--- config.mk ---
export PLATFORM = ihp-sg13g2
export DESIGN_NAME = ad9910_spi_shifter
export DESIGN_NICKNAME = d
export VERILOG_FILES = /design/src/rtl/ad9910_spi_pkg.sv /design/src/rtl/ad9910_spi_shifter.sv
export SDC_FILE = /design/constraint.sdc
export NUM_CORES = 1
export LEC_CHECK = 0
export BUFFER_PORTS_ARGS = -buffer_cell sg13g2_buf_4
export CORE_MARGIN = 20
export CORE_UTILIZATION = 33
export DETAILED_ROUTE_END_ITERATION = 8
export SLEW_MARGIN = 20
export SYNTH_ARGS = -nofsm -noshare
export SYNTH_HDL_FRONTEND = slang
export SYNTH_SLANG_ARGS = --single-unit
--- constraint.sdc ---
create_clock -name CLK100MHZ -period 1.6 [get_ports CLK100MHZ]
set_input_delay 0.16 -clock CLK100MHZ [delete_from_list [all_inputs] [get_ports CLK100MHZ]]
set_output_delay 0.16 -clock CLK100MHZ [all_outputs]
set_load 0.01 [all_outputs]
--- src/rtl/ad9910_spi_pkg.sv ---
// Shared types and constants for the AD9910 serial-port shift engine.
package ad9910_spi_pkg;

    localparam int DATA_WIDTH = 64;
    localparam int LEN_WIDTH  = 7;

    typedef enum logic [2:0] {
        S_IDLE,
        S_SETUP,
        S_HIGH,
        S_LOW,
        S_HOLD,
        S_GAP
    } spi_state_t;

    // A length field of zero encodes a full-width transfer.
    function automatic logic [LEN_WIDTH-1:0] len_to_bits(input logic [LEN_WIDTH-1:0] len);
        return (len == '0) ? LEN_WIDTH'(DATA_WIDTH) : len;
    endfunction

endpackage

--- src/rtl/ad9910_spi_shifter.sv ---
// Drives CSB/SCLK/SDIO for one AD9910 transaction per start and captures SDO.
// Advances one SCLK phase per divider tick; every pin is driven from a flop.
module ad9910_spi_shifter #(
    parameter int DATA_WIDTH = ad9910_spi_pkg::DATA_WIDTH,
    parameter int LEN_WIDTH  = ad9910_spi_pkg::LEN_WIDTH
) (
    input  logic                  CLK100MHZ,
    input  logic                  reset_n,
    input  logic                  start,
    input  logic [DATA_WIDTH-1:0] tx_data,
    input  logic [LEN_WIDTH-1:0]  tx_len,
    input  logic                  count_end,
    output logic                  count_enable,
    input  logic                  sdo_in,
    output logic                  csb,
    output logic                  sclk,
    output logic                  sdio,
    output logic                  busy,
    output logic                  done,
    output logic [DATA_WIDTH-1:0] rx_data
);
    import ad9910_spi_pkg::*;

    spi_state_t            state_q, state_d;
    logic [DATA_WIDTH-1:0] tx_q, tx_d;
    logic [DATA_WIDTH-1:0] rx_q, rx_d;
    logic [DATA_WIDTH-1:0] rx_data_q, rx_data_d;
    logic [LEN_WIDTH-1:0]  cnt_q, cnt_d;
    logic                  csb_q, csb_d;
    logic                  sclk_q, sclk_d;
    logic                  sdio_q, sdio_d;
    logic                  ce_q, ce_d;
    logic                  busy_q, busy_d;
    logic                  done_q, done_d;

    logic [LEN_WIDTH-1:0]  len_bits;
    logic [DATA_WIDTH-1:0] tx_load;

    // Left-align the payload so the first bit to send always sits in the MSB.
    assign len_bits = len_to_bits(tx_len);
    assign tx_load  = tx_data << (LEN_WIDTH'(DATA_WIDTH) - len_bits);

    always_comb begin
        state_d   = state_q;
        tx_d      = tx_q;
        rx_d      = rx_q;
        rx_data_d = rx_data_q;
        cnt_d     = cnt_q;
        csb_d     = csb_q;
        sclk_d    = sclk_q;
        sdio_d    = sdio_q;
        ce_d      = ce_q;
        busy_d    = busy_q;
        done_d    = 1'b0;

        case (state_q)
            S_IDLE: begin
                if (start) begin
                    state_d = S_SETUP;
                    tx_d    = tx_load;
                    rx_d    = '0;
                    cnt_d   = len_bits;
                    csb_d   = 1'b0;
                    sdio_d  = tx_load[DATA_WIDTH-1];
                    ce_d    = 1'b1;
                    busy_d  = 1'b1;
                end
            end
            S_SETUP, S_LOW: begin
                if (count_end) begin
                    state_d = S_HIGH;
                    sclk_d  = 1'b1;
                    rx_d    = {rx_q[DATA_WIDTH-2:0], sdo_in};
                end
            end
            S_HIGH: begin
                if (count_end) begin
                    sclk_d = 1'b0;
                    // On the last bit SDIO is held through HOLD instead of shifting.
                    if (cnt_q > LEN_WIDTH'(1)) begin
                        state_d = S_LOW;
                        tx_d    = tx_q << 1;
                        sdio_d  = tx_q[DATA_WIDTH-2];
                        cnt_d   = cnt_q - LEN_WIDTH'(1);
                    end else begin
                        state_d = S_HOLD;
                    end
                end
            end
            S_HOLD: begin
                if (count_end) begin
                    state_d   = S_GAP;
                    csb_d     = 1'b1;
                    sdio_d    = 1'b0;
                    done_d    = 1'b1;
                    rx_data_d = rx_q;
                end
            end
            S_GAP: begin
                if (count_end) begin
                    state_d = S_IDLE;
                    ce_d    = 1'b0;
                    busy_d  = 1'b0;
                end
            end
            default: begin
                state_d = S_IDLE;
                csb_d   = 1'b1;
                sclk_d  = 1'b0;
                sdio_d  = 1'b0;
                ce_d    = 1'b0;
                busy_d  = 1'b0;
            end
        endcase
    end

    always_ff @(posedge CLK100MHZ or negedge reset_n) begin
        if (!reset_n) begin
            state_q   <= S_IDLE;
            tx_q      <= '0;
            rx_q      <= '0;
            rx_data_q <= '0;
            cnt_q     <= '0;
            csb_q     <= 1'b1;
            sclk_q    <= 1'b0;
            sdio_q    <= 1'b0;
            ce_q      <= 1'b0;
            busy_q    <= 1'b0;
            done_q    <= 1'b0;
        end else begin
            state_q   <= state_d;
            tx_q      <= tx_d;
            rx_q      <= rx_d;
            rx_data_q <= rx_data_d;
            cnt_q     <= cnt_d;
            csb_q     <= csb_d;
            sclk_q    <= sclk_d;
            sdio_q    <= sdio_d;
            ce_q      <= ce_d;
            busy_q    <= busy_d;
            done_q    <= done_d;
        end
    end

    assign count_enable = ce_q;
    assign csb          = csb_q;
    assign sclk         = sclk_q;
    assign sdio         = sdio_q;
    assign busy         = busy_q;
    assign done         = done_q;
    assign rx_data      = rx_data_q;

endmodule

# Word level (Yosys, flattened, before mapping)
# Index checks and enable logic that the tools add are counted.
# classes
bitwise_logic,4
magnitude_cmp,1
shift,1
eq_ne,11
reduce_logical,17
n_addsub,2
n_mux,32
# ops
op,count
$mux 63,3
$mux 64,2
$pmux 64 s2,1
$pmux 63 s2,1
$shl 64x7->64,1
$mux 7,4
$mux 3,6
$pmux 3 s5,1
$pmux 7 s2,1
$ne 2x2->1 const B,6
$reduce_and 3->1,4
$reduce_and 5->1,2
$mux 1,9
$pmux 1 s3,3
$reduce_or 4->1,2
$gt 7x1->1 const B,1
$logic_not 7->1,1
$sub 7x1->7 const B,1
$sub 7x7->7 const A,1
$eq 3x2->1 const B,2
$eq 3x3->1 const B,2
$reduce_or 3->1,2
$not 1->1,4
$pmux 1 s4,1
6 further kinds,7
# totals
output_inout_bits,70
register_bits,206
in_bits,76
word_cells,78

# Depth between registers and ports, before layout
# Gate-level depths: netlist of run 1.
# logic_depth
word_depth,6
depth_mapped,12
mapped_depth_nobuf,7

# Least setup slack after synthesis of run 1
# OpenSTA, ideal clock, no wires.
# synth_timing
path_type,input port to flip-flop
from,input tx_len[1]
to,register tx_q[58]
stages,9
setup_slack_ns,0.064
required_ns,1.478
path_buffers,2
arrival_ns,1.414
setup_time_ns,0.122
cell_sequence,buf_4 > nor3_2 > xnor2_1 > buf_8 > mux2_1 > mux2_1 > mux2_1 > a221oi_1 > nand2_1
# synth_via
elab_chain_len,6
# synth_rtl
item,line_no,source
from (decl),ad9910_spi_shifter.sv:11,"input logic [LEN_WIDTH-1:0] tx_len,"
$logic_not 7->1,ad9910_spi_pkg.sv:18,return (len == '0) ? LEN_WIDTH'(DATA_WIDTH) : len;
$mux 7 (*),ad9910_spi_pkg.sv:18,
$sub 7x7->7 (*),ad9910_spi_shifter.sv:41,assign tx_load = tx_data << (LEN_WIDTH'(DATA_WIDTH) - len_bits);
$shl 64x7->64 (*),ad9910_spi_shifter.sv:41,
$mux 63 (*),ad9910_spi_shifter.sv:58,if (start) begin
$pmux 63 s2 (*),ad9910_spi_shifter.sv:56,case (state_q)
to (signal assigned),ad9910_spi_shifter.sv:132,tx_q <= tx_d;
to (decl),ad9910_spi_shifter.sv:25,"logic [DATA_WIDTH-1:0] tx_q, tx_d;"
# Every way passes the cells marked *; elsewhere a longest branch is shown, timed or not. The select of a mux whose other input is x is not followed.
# A chain may end at the register's enable or synchronous reset.

# Worst setup path after layout of run 1
# layout_timing
from,register state_q[1]
to,register tx_q[62]
# layout_via
elab_chain_len,3
word_cells_on_any_way,8
classes_between,eq/ne: 4; mux: 1; reduce/logical: 3
# layout_rtl
item,line_no,source
from (decl),ad9910_spi_shifter.sv:24,"spi_state_t state_q, state_d;"
from (signal assigned),ad9910_spi_shifter.sv:131,state_q <= state_d;
$eq 3x2->1 or $logic_not 3->1 (tied branches),ad9910_spi_shifter.sv:56,
$ne 2x2->1 (no line) or $reduce_bool 2->1 (tied branches),--,
$reduce_and 4->1 (no line),--,
# Several ways; a longest one is shown, not always the timed one.

==> metrics.md, run 1 <==
| Metric | Value |
|---|---|
| Skew-Pair Late Insertion Delay | approximately 0.30 ns |
| CTS max path bufs | 3 |
| Pleak | about 2800 nW |
| Final period util | a little over nine tenths |
| Hold path start | sdo_in |
| Metal3 GRT Util | roughly an eighth |
| CP Capture Type | register |
| PortBufs | around 150 |
| Slowest stage delay, CP | roughly 0.22 ns |
| Remaining design rule violation count | 0 |
| Setup slack, reg-to-reg | 0.09 ns |
| Initial antenna violation count | 0 |
| Metal4 usage | less than 1% |
| GR peak layer | Metal2 |
| CP Cell Sequence | buf_1 -> a21oi_1 -> nor2b_1 -> buf_2 -> buf_2 -> a22oi_1 -> nand3b_1 -> a21oi_1 -> a22oi_1 |
| Layout Area Growth over Synthesis | 23.5% |
| GRT overflow | 0 |
| Hold depth | 3 |
| Avg Cell Area, Syn | approximately 17 µm² |
| N_taps | 0 |
| I/O pin total | approximately 150 |
| Hold slack | approximately 0.033 ns |
| FF+latch area | 0.0101 mm² |
| RSZ-0062 raised after global routing | no |
| Worst Path Class, Setup | reg -> reg |
| Worst Tran Pin Value | 0.338 ns |
| IR drop worst, VDD | between 10 and 15 mV |
| Final Slew Violations | 0 |
| Area of the die | around 0.095 mm² |
| Share of cells above drive strength 1 | 16.7% |
| FILL cells | 4,299 |
| #FFs+latches synth | 206 |
| Worst EP arrival | 1.67 ns |
| FP Rows | 70 |
| Post-synthesis sequential area ratio | roughly 42% |
| Syn Nets | 1,449 |
| Commonest non-fill, non-tap cell in the layout | buf_1 |
| Hold endpoint | rx_q[0] |
| Power per cell area | around 560 mW/mm² |
| TritonRoute pass-1 iters | 4 |
| Most frequent cells in the layout | 256 x buf_1, 234 x o21ai_1, 206 x dfrbpq_1 |
| Max-Cap Viols | 0 |
| Run status | completed |
| First-pass GRT wire length | about 86 mm |
| Warnings, synthesis | 1 |
| WL per Instance | 31.2 µm |
| Primary FF master, synth | dfrbpq_1 |
| Seq pwr share | between 50% and 60% |
| Worst Path Max Fanout | 6 |
| CTS tree | built |
| Post-layout util | roughly two fifths |
| Detailed-route vias per instance | around 6.7 |
| Diodes inserted | 0 |
| Initial core utilization | ~34% |
| Largest net degree at the start of global routing | 9 |
| Worst setup SP type | register |
| Critical path required time | approximately 1.8 ns |
| Relative slew margins | 86.5% |
| H-tree levels | 2 |
| Synth cell types | 34 |
| Clk sinks | between 200 and 250 |
| Worst path bufs/invs | 3 |
| Area of the multi-input gates | between 0.01 and 0.015 mm² |
| Worst hold path type | in -> reg |
| Final number of hold-violating endpoints | 0 |
| CTS root buf | buf_8 |
| Vias | approximately 12,000 |
| Crit path max-delay family | compound AO/OA/AOI/OAI gates |
| Max-fanout violation count | 0 |
| Depth of the most critical reg-to-reg path | 9 |
| Combinational share of power | a little under a quarter |
| Max frequency | 662 MHz |
| Cell area after synthesis | roughly 0.024 mm² |
| Nets@finish | 1,857 |
| Worst R2R End | tx_q[62] |
| Slowest cell on crit path | dfrbpq_1 |
| Die Y | about 300 µm |
| Clk_skew | between 0.003 and 0.004 ns |
| Vias in the first global route | between 10,000 and 15,000 |
| Fin crit period | 1.51 ns |
| WL final | roughly 56 mm |
| Gp weighted congestion | about 0.56 |
| Metal2 usage | between 15 and 20% |
| Cell internal pwr | approximately 13 mW |
| Mapped Cells | 1,373 |
| Placed wire-length estimate | between 40 and 50 mm |
| Clock power share | between 20% and 30% |
| # setup viols final | 0 |
| Clock buffer count from CTS | 31 |
| Net Sw Frac | a little under a quarter |
| Reg clk slew, reported paths | 0.03 ns |
| Initial DRC count | 731 |
| Tot GR Track Use | 7.48% |
| Post-route ant nets | 0 |
| Core Footprint | ~0.071 mm² |
| Die width | between 300 and 400 µm |
| Sw Pwr | slightly below 4 mW |
| R2r startpoint | state_q[1] |
==> Yosys cell counts, types with 9 or more instances <==
cell type | instances | share of area [%]
o21ai_1 | 234 | 8.9
nor3_1 | 9 | 0.34
buf_4 | 16 | 0.98
and2_1 | 15 | 0.57
a22oi_1 | 65 | 3.0
a221oi_1 | 33 | 2.0
a21oi_1 | 49 | 1.9
a21o_1 | 23 | 1.2
buf_1 | 79 | 2.4
mux2_1 | 113 | 8.6
dfrbpq_1 | 206 | 42
nand2_1 | 129 | 3.9
buf_8 | 10 | 0.99
nand3_1 | 85 | 3.2
inv_1 | 115 | 2.6
mux4_1 | 74 | 12
or2_1 | 13 | 0.50
nor2_1 | 33 | 1.0
buf_2 | 29 | 1.1
==> power by group through the flow <==
stage / logic (mW) / clock network (mW) / registers [mW]
after floorplan: 2.40 / 0 / 8.38
after global placement: 3.75 / 0 / 8.47
after detailed placement: 3.83 / 0 / 8.49
after CTS: 3.85 / 4.29 / 8.44
after global routing: 4.24 / 4.46 / 8.50
final: 3.90 / 4.24 / 8.44
==> state kept, by name, indices dropped and copies added (netlist names) <==
register / flops
state_q: 3
rx_q: 64
done: 1
busy: 1
csb: 1
sclk: 1
tx_q: 63
cnt_q: 7
rx_data: 64
sdio: 1
==> timing repair <==
item                       CTS  global route
resized for setup            1             4
hold buffers                 0             0
setup buffers                0             0
setup endpoints to repair    4            10
==> stage by stage <==
step	power, mW	instance area (µm²)	worst slack, ns	cells	TNS (ns)
after floorplan	10.8	23800	0.0641	1373	0
after global placement	12.2	28000	-0.169	1747	-1.82
after detailed placement	12.3	28000	-0.183	1748	-2.73
after CTS	16.6	29400	0.0187	1782	0
after global routing	17.2	29400	0.00377	1782	0
final	16.6	29400	0.0894	1782	0
==> logic make-up (layout without fill, tap and decap cells) <==
group / count (synthesis) / count (layout) / share of synthesized area, %
xor+xnor: 4 / 4 / 0.244
buf+inv: 250 / 659 / 8.31
mux: 187 / 187 / 20.5
flops: 206 / 206 / 42.4
simple gates: 321 / 321 / 11.5
compound gates: 405 / 405 / 17.1
==> layout make-up <==
class	count	area share, %
multi-input combinational	917	39.9
sequential	206	34.3
timing repair buffer	510	18.8
clock buffer	33	4.72
inverter	115	2.13
clock inverter	1	0.0247
==> worst min-delay path: cells and delay by family <==
family	cells	cell delay, ns
simple gates	1	0.03
buf+inv	1	0.06
compound gates	1	0.04
==> how the worst max path moves through the flow <==
stage | depth (start not counted) | slack, ns | to | from
3_3_place_gp | 12 | -0.17 | tx_q[36] | tx_len[0]
6_report | 9 | 0.09 | tx_q[62] | state_q[1]
3_5_place_dp | 12 | -0.18 | tx_q[36] | tx_len[0]
4_1_cts | 9 | 0.02 | cnt_q[6] | cnt_q[1]
2_1_floorplan | 9 | 0.06 | tx_q[58] | tx_len[1]
5_1_grt | 9 | 0.004 | tx_q[62] | state_q[1]
==> routing by layer <==
layer | vias to the layer above | routed length [µm]
Metal4 | 4 | 2760
Metal1 | 6031 | -
Metal3 | 348 | 26800
Metal2 | 5638 | 25900
Metal5 | - | 103
Power figures use the tool's default switching activity.
==> inputs of run 2 (changes only) <==
Settings changed: ABC_AREA set to 1.
==> run 2 against run 1 <==
Critical path depth increased by 3. Sequential power increased by 18%. Combinational power increased by 79%. Via count increased by 13%. Global-route usage increased by 0.40 points. Non-clock buffer count increased by 48. Register-to-register slack improved by 0.05 ns. Design area increased by 0.65%. Clock power about the same. Highest routed layer unchanged.
==> metrics.md, run 2 <==
| Metric | Value |
|---|---|
| Run status | completed |
| Post-layout util | 42.6% |
| Worst hold path type | in -> reg |
| FILL cells | 4,380 |
| Cell area after synthesis | around 0.023 mm² |
| PortBufs | about 150 |
| Max frequency | between 600 and 700 MHz |
| Worst Path Max Fanout | 8 |
| Sw Pwr | around 6.1 mW |
| Nets@finish | ~2,300 |
| Avg Cell Area, Syn | roughly 13 µm² |
| Detailed-route vias per instance | approximately 6.0 |
| Clock power share | between 20% and 30% |
| Share of cells above drive strength 1 | a little over an eighth |
| TritonRoute pass-1 iters | 4 |
| First-pass GRT wire length | roughly 90 mm |
| Post-synthesis sequential area ratio | 43.1% |
| Top cells by area, synth | dfrbpq_1 43%, nand3_1 13%, nand2_1 11% |
| Critical path required time | 1.76 ns |
| Worst Tran Pin Value | ~0.33 ns |
| Syn Nets | roughly 1,900 |
| Post-synth top cells | 347 x nand2_1, 340 x nand3_1, 206 x dfrbpq_1 |
| Largest net degree at the start of global routing | 9 |
| Crit. path cell count | 12 |
| Power Total | 21.2 mW |
| Skew-Pair Late Insertion Delay | about 0.30 ns |
| Hold Buf Count CTS | 0 |
| I/O pin total | between 100 and 150 |
| Final period util | ~92% |
| Worst Path Class, Setup | in -> reg |
| Vias in the first global route | about 14,000 |
| Die Y | a little over 300 µm |
| CTS max path bufs | 3 |
| Synth area leader | dfrbpq_1 |
| Power per cell area | just over 700 mW/mm² |
| WL final | approximately 57 mm |
| # setup viols final | 0 |
| Initial core utilization | between 30% and 40% |
| Post-route ant nets | 0 |
| GRT overflow | 0 |
| Most common cell in the netlist | nand2_1 |
| WL per Instance | about 25 µm |
| Clock buffer count from CTS | 31 |
| Worst setup SP type | input port |
| Top cell type's share of synthesized area | 43.1% |
| Primary FF master, synth | dfrbpq_1 |
| Slowest stage delay, CP | 0.17 ns |
| N_taps | 0 |
| Crit path max-delay family | simple AND/OR/NAND/NOR gates |
| Gp weighted congestion | 0.531 |
| Commonest non-fill, non-tap cell in the layout | nand2_1 |
| H-tree levels | 2 |
| #FFs+latches synth | between 200 and 250 |
| Vias | 13,600 |
| CTS root buf | buf_8 |
| Placed wire-length estimate | approximately 47 mm |
| Pleak | roughly 2600 nW |
| Initial antenna violation count | 0 |
| Diodes inserted | 0 |
| Warnings, synthesis | 1 |
| Worst path bufs/invs | 5 |
| CP Capture Type | register |
| Area of the die | 0.0938 mm² |
| Cell internal pwr | 15.2 mW |
| Layout Area Growth over Synthesis | 26.4% |
| Seq pwr share | between 40% and 50% |
| Worst EP arrival | about 1.6 ns |
| Most frequent cells in the layout | 347 x nand2_1, 340 x nand3_1, 306 x buf_1 |
| Remaining design rule violation count | 0 |
| Tot GR Track Use | a little under 8% |
| Combinational share of power | 32.9% |
| Max-fanout violation count | 0 |
| Hold depth | 3 |
| Most frequent cell on the critical path | nand3_1 |
| Final Slew Violations | 0 |
| CP Cell Sequence | buf_4 -> nor2_2 -> nand2_2 -> xor2_1 -> inv_2 -> buf_8 -> buf_8 -> buf_1 -> nand3_1 -> nand3_1 -> nand3_1 -> a22oi_1 |
| Clk_skew | 0.00755 ns |
| FP Rows | 69 |
| Initial DRC count | 776 |
| CTS tree | built |
| Reg clk slew, reported paths | approximately 0.030 ns |
| Fin crit period | 1.48 ns |
| Relative slew margins | ~87% |
| IR drop worst, VDD | 8.57 mV |
| Net Sw Frac | 28.5% |
| Depth of the most critical reg-to-reg path | 10 |
| Final number of hold-violating endpoints | 0 |
| Max-Cap Viols | 0 |
| Mapped Cells | around 1,800 |
| Synth cell types | 32 |
| RSZ-0062 raised after global routing | no |
| Slowest cell on crit path | nand3_1 |
| Hold slack | between 0.06 and 0.07 ns |
| Clk sinks | about 200 |
| Core Footprint | approximately 0.069 mm² |
| Die width | a little over 300 µm |
-- run 2: cell count changes in the layout (fill, tap and decap cells not counted), sizes merged, moves of 48 or more --
cell,change
nor2,+137
a21oi,+110
inv,+50
nand3,+255
nand2,+221
mux2,-113
o21ai,-90
buf,+48
mux4,-74
-- run 2: logic make-up after synthesis --
kind of cell | after synthesis | share of synthesized area [%]
AOI/OAI and AO/OA | 359 | 14.5
xor gates and xnor gates | 8 | 0.496
DFF | 206 | 43.1
buffers and inverters | 299 | 9.29
and+or+nand+nor | 938 | 32.6
-- run 2: worst register-to-register path, stage by stage (launching register included) --
cell and delay [ns]:
dfrbpq_1 0.24, nor2_1 0.08, nand2_1 0.09, nor2_1 0.08, a21oi_1 0.11, nand2b_2 0.15
buf_1 0.20, a21oi_1 0.10, nand2_1 0.08, a21oi_1 0.14, nor2_1 0.06
-- run 2: final timing paths --
path                            startpoint       end  slack [ns]
worst max-delay path             tx_len[1]  tx_q[42]        0.12
worst min-delay path                sdo_in   rx_q[0]        0.07
worst max register to register  state_q[2]  tx_q[40]        0.14
worst min register to register     tx_q[6]   tx_q[6]        0.29
max in group asynchronous          reset_n  cnt_q[1]        0.65
min in group asynchronous          reset_n  tx_q[34]        0.08
-- run 2: final cells by class --
| type | count | area (µm²) | share of cell area (%) |
|---|---|---|---|
| flip-flops and latches | 206 | 10100 | 34.1 |
| inverters | 165 | 927 | 3.13 |
| multi-input cells | 1305 | 11100 | 37.6 |
| clock buffers | 33 | 1390 | 4.69 |
| repair buffers | 558 | 6030 | 20.4 |
| clock inverters | 1 | 7.26 | 0.0245 |
-- run 2: through the flow --
| step | setup slack (ns) | instance area (µm²) | TNS (ns) | cells |
|---|---|---|---|---|
| after floorplan | 0.198 | 23400 | 0 | 1810 |
| after global placement | -0.0410 | 28100 | -0.175 | 2226 |
| after detailed placement | -0.173 | 28100 | -3.00 | 2229 |
| after CTS | 0.0771 | 29500 | 0 | 2263 |
| after global routing | 0.00818 | 29600 | 0 | 2268 |
| final | 0.123 | 29600 | 0 | 2268 |
-- run 2: metal layers --
layer / global-route usage, % / wire [µm] / part of all wire [%]
Metal2: 19.5 / 30000 / 52
Metal4: 0.0502 / 1620 / 2.8
Metal3: 12.6 / 25700 / 45
Metal5: 0 / 18 / 0.031
-- run 2: power by group through the flow --
stage	clock, mW	sequential [mW]	combinational [mW]
global placement	0	10.0	6.83
CTS	4.30	10.0	6.95
detailed placement	0	10.1	6.92
floorplan	0	10.0	3.66
finish	4.25	9.99	6.99
global route	4.48	10.1	7.72
-- run 2: timing repair --
action,in CTS,in global routing
setup endpoints to repair,0,27
gates resized for setup,0,3
setup buffers,0,5
==> inputs of run 3 (changes only) <==
Settings changed: CORE_ASPECT_RATIO set to 0.5, SKIP_LAST_GASP set to 1.
Clock period 1.6 ns to 1.8 ns, I/O delays scaled along.
==> run 3 against run 2 <==
Sequential share of layout area rose by 1.4 points. Largest power group unchanged. Die area is 1.4% higher. Count of clock-buffer cells in the layout stayed put. Design area decreased by 4.0%. Register-to-register slack got worse by 0.02 ns. Via count fell by 3.9%. Combinational power shrank 16%. Flip-flop and latch count unchanged. Non-clock buffer count fell by 114.
==> metrics.md, run 3 (same netlist as run 2, synthesis figures left out) <==
| Metric | Value |
|---|---|
| Final period util | between 90 and 100% |
| Final worst setup slack | 0.123 ns |
| Metal4 usage | less than 1% |
| Tot GR Track Use | under 10% |
| Worst Tran Pin Value | roughly 0.35 ns |
| Worst R2R End | tx_q[34] |
| Diodes inserted | 0 |
| N_taps | 0 |
| Max frequency | 596 MHz |
| Post-Place Cells | roughly 2,100 |
| Hold path start | sdo_in |
| Final Slew Violations | 0 |
| Clk sinks | 206 |
| Post-route ant nets | 0 |
| Max-Cap Viols | 0 |
| GRT overflow | 0 |
| Setup TNS Final | 0 ns |
| Design area | approximately 0.028 mm² |
| R2r startpoint | state_q[1] |
| Setup slack, reg-to-reg | around 0.12 ns |
| Hold depth | 3 |
| TritonRoute pass-1 iters | 5 |
| Area of the die | 0.0951 mm² |
| Reg clk slew, reported paths | about 0.020 ns |
| Max-fanout violation count | 0 |
| Clock buffer count from CTS | 31 |
| Die width | ~420 µm |
| Initial core utilization | roughly a third |
| CTS tree | built |
| Critical path required time | about 1.9 ns |
| GR peak layer | Metal2 |
| Worst Path Class, Setup | reg -> reg |
| Worst setup SP type | register |
| Remaining design rule violation count | 0 |
| Hold Buf Count CTS | 0 |
| Setup WS pre-CTS | a little over 0.08 ns |
| Worst Path Max Fanout | 8 |
| H-tree levels | 2 |
| IR drop worst, VDD | ~18 mV |
| Nets@finish | 2,229 |
| Final Non-Filler Cells | 2,154 |
| Worst hold path type | in -> reg |
| Vias in the first global route | approximately 13,000 |
| FP Rows | 49 |
| Most frequent cells in the layout | 346 x nand2_1, 340 x nand3_1, 238 x buf_1 |
| Vias | 13,100 |
| Initial antenna violation count | 0 |
| Layout Area Growth over Synthesis | 21.4% |
| Pleak | between 2000 and 3000 nW |
| Metal2 usage | between 10% and 20% |
| Die Y | roughly 230 µm |
| Clk_skew | 0.00687 ns |
| Initial DRC count | around 700 |
| CP Capture Type | register |
| FILL cells | approximately 4,400 |
| Post-layout util | between 40% and 50% |
| Core Footprint | 0.0697 mm² |
| Share of cells above drive strength 1 | between 10% and 20% |
| WL per Instance | 26.3 µm |
| Fin crit period | ~1.7 ns |
| CTS root buf | buf_16 |
| CTS max path bufs | 3 |
| # setup viols final | 0 |
| Worst EP arrival | 1.80 ns |
| First-pass GRT wire length | between 80 and 90 mm |
| Gp weighted congestion | 0.546 |
| Skew-Pair Late Insertion Delay | roughly 0.25 ns |
| Final number of hold-violating endpoints | 0 |
| Run status | completed |
| RSZ-0062 raised after global routing | no |
| Metal3 GRT Util | a little over an eighth |
| Detailed-route vias per instance | 6.07 |
| Hold endpoint | rx_q[0] |
| Commonest non-fill, non-tap cell in the layout | nand2_1 |
| Depth of the most critical reg-to-reg path | 10 |
| Postcts setup bufs | 0 |
| I/O pin total | about 150 |
| PortBufs | approximately 150 |
| WL final | about 57 mm |
| Power per cell area | ~660 mW/mm² |
| Placed wire-length estimate | 47.0 mm |
| Placed Area | about 0.027 mm² |
| Relative slew margins | a little under nine tenths |
| Largest net degree at the start of global routing | 9 |
==> run 3: power breakdown <==
group | switching (mW) | total (mW) | internal, mW
clock | 1.36 | 4.03 | 2.67
combinational | 3.40 | 5.88 | 2.48
sequential | 0.542 | 8.88 | 8.33
==> run 3: cell type report <==
class / count / area (µm²) / area share, %
multi-input combinational: 1305 / 11100 / 39.2
sequential: 206 / 10100 / 35.5
timing repair buffer: 444 / 4740 / 16.7
clock buffer: 33 / 1500 / 5.27
inverter: 165 / 927 / 3.27
clock inverter: 1 / 7.26 / 0.0256
==> run 3: how the worst max path moves through the flow <==
| stage | cells past startpoint | end | start | slack [ns] |
|---|---|---|---|---|
| 2_1_floorplan | 13 | tx_q[24] | tx_len[1] | 0.38 |
| 3_3_place_gp | 14 | tx_q[57] | tx_len[0] | 0.10 |
| 3_5_place_dp | 14 | sdio | tx_len[0] | 0.08 |
| 4_1_cts | 10 | tx_q[55] | state_q[1] | 0.12 |
| 5_1_grt | 10 | tx_q[49] | state_q[2] | 0.009 |
| 6_report | 10 | tx_q[34] | state_q[1] | 0.12 |
==> run 3: per-stage QoR <==
| step | power (mW) | hold slack [ns] |
|---|---|---|
| global placement | 14.7 | 0.278 |
| finish | 18.8 | 0.112 |
| detailed placement | 14.8 | 0.282 |
| global route | 19.8 | 0.0763 |
| CTS | 18.9 | 0.0765 |
| floorplan | 12.2 | 0.268 |
==> run 3: repair_timing <==
action,4_1_cts,5_1_grt
setup endpoints to repair,0,14
gates resized for setup,0,1
endpoints found under the hold margin,0,0
==> run 3: critical path: stages, from the launching register on <==
cell	delay, ns
dfrbpq_1	0.24
nor2_1	0.12
nand2_2	0.10
or2_1	0.12
nand2_1	0.05
nand2b_1	0.20
inv_1	0.20
buf_1	0.21
buf_1	0.18
nor2_1	0.05
a21oi_1	0.07
==> run 3: routing by layer <==
metal   up-vias  wire (µm)
Metal1     6858          -
Metal2     5953      28300
Metal3      259      26800
Metal5        -          0
Metal4        0       1500
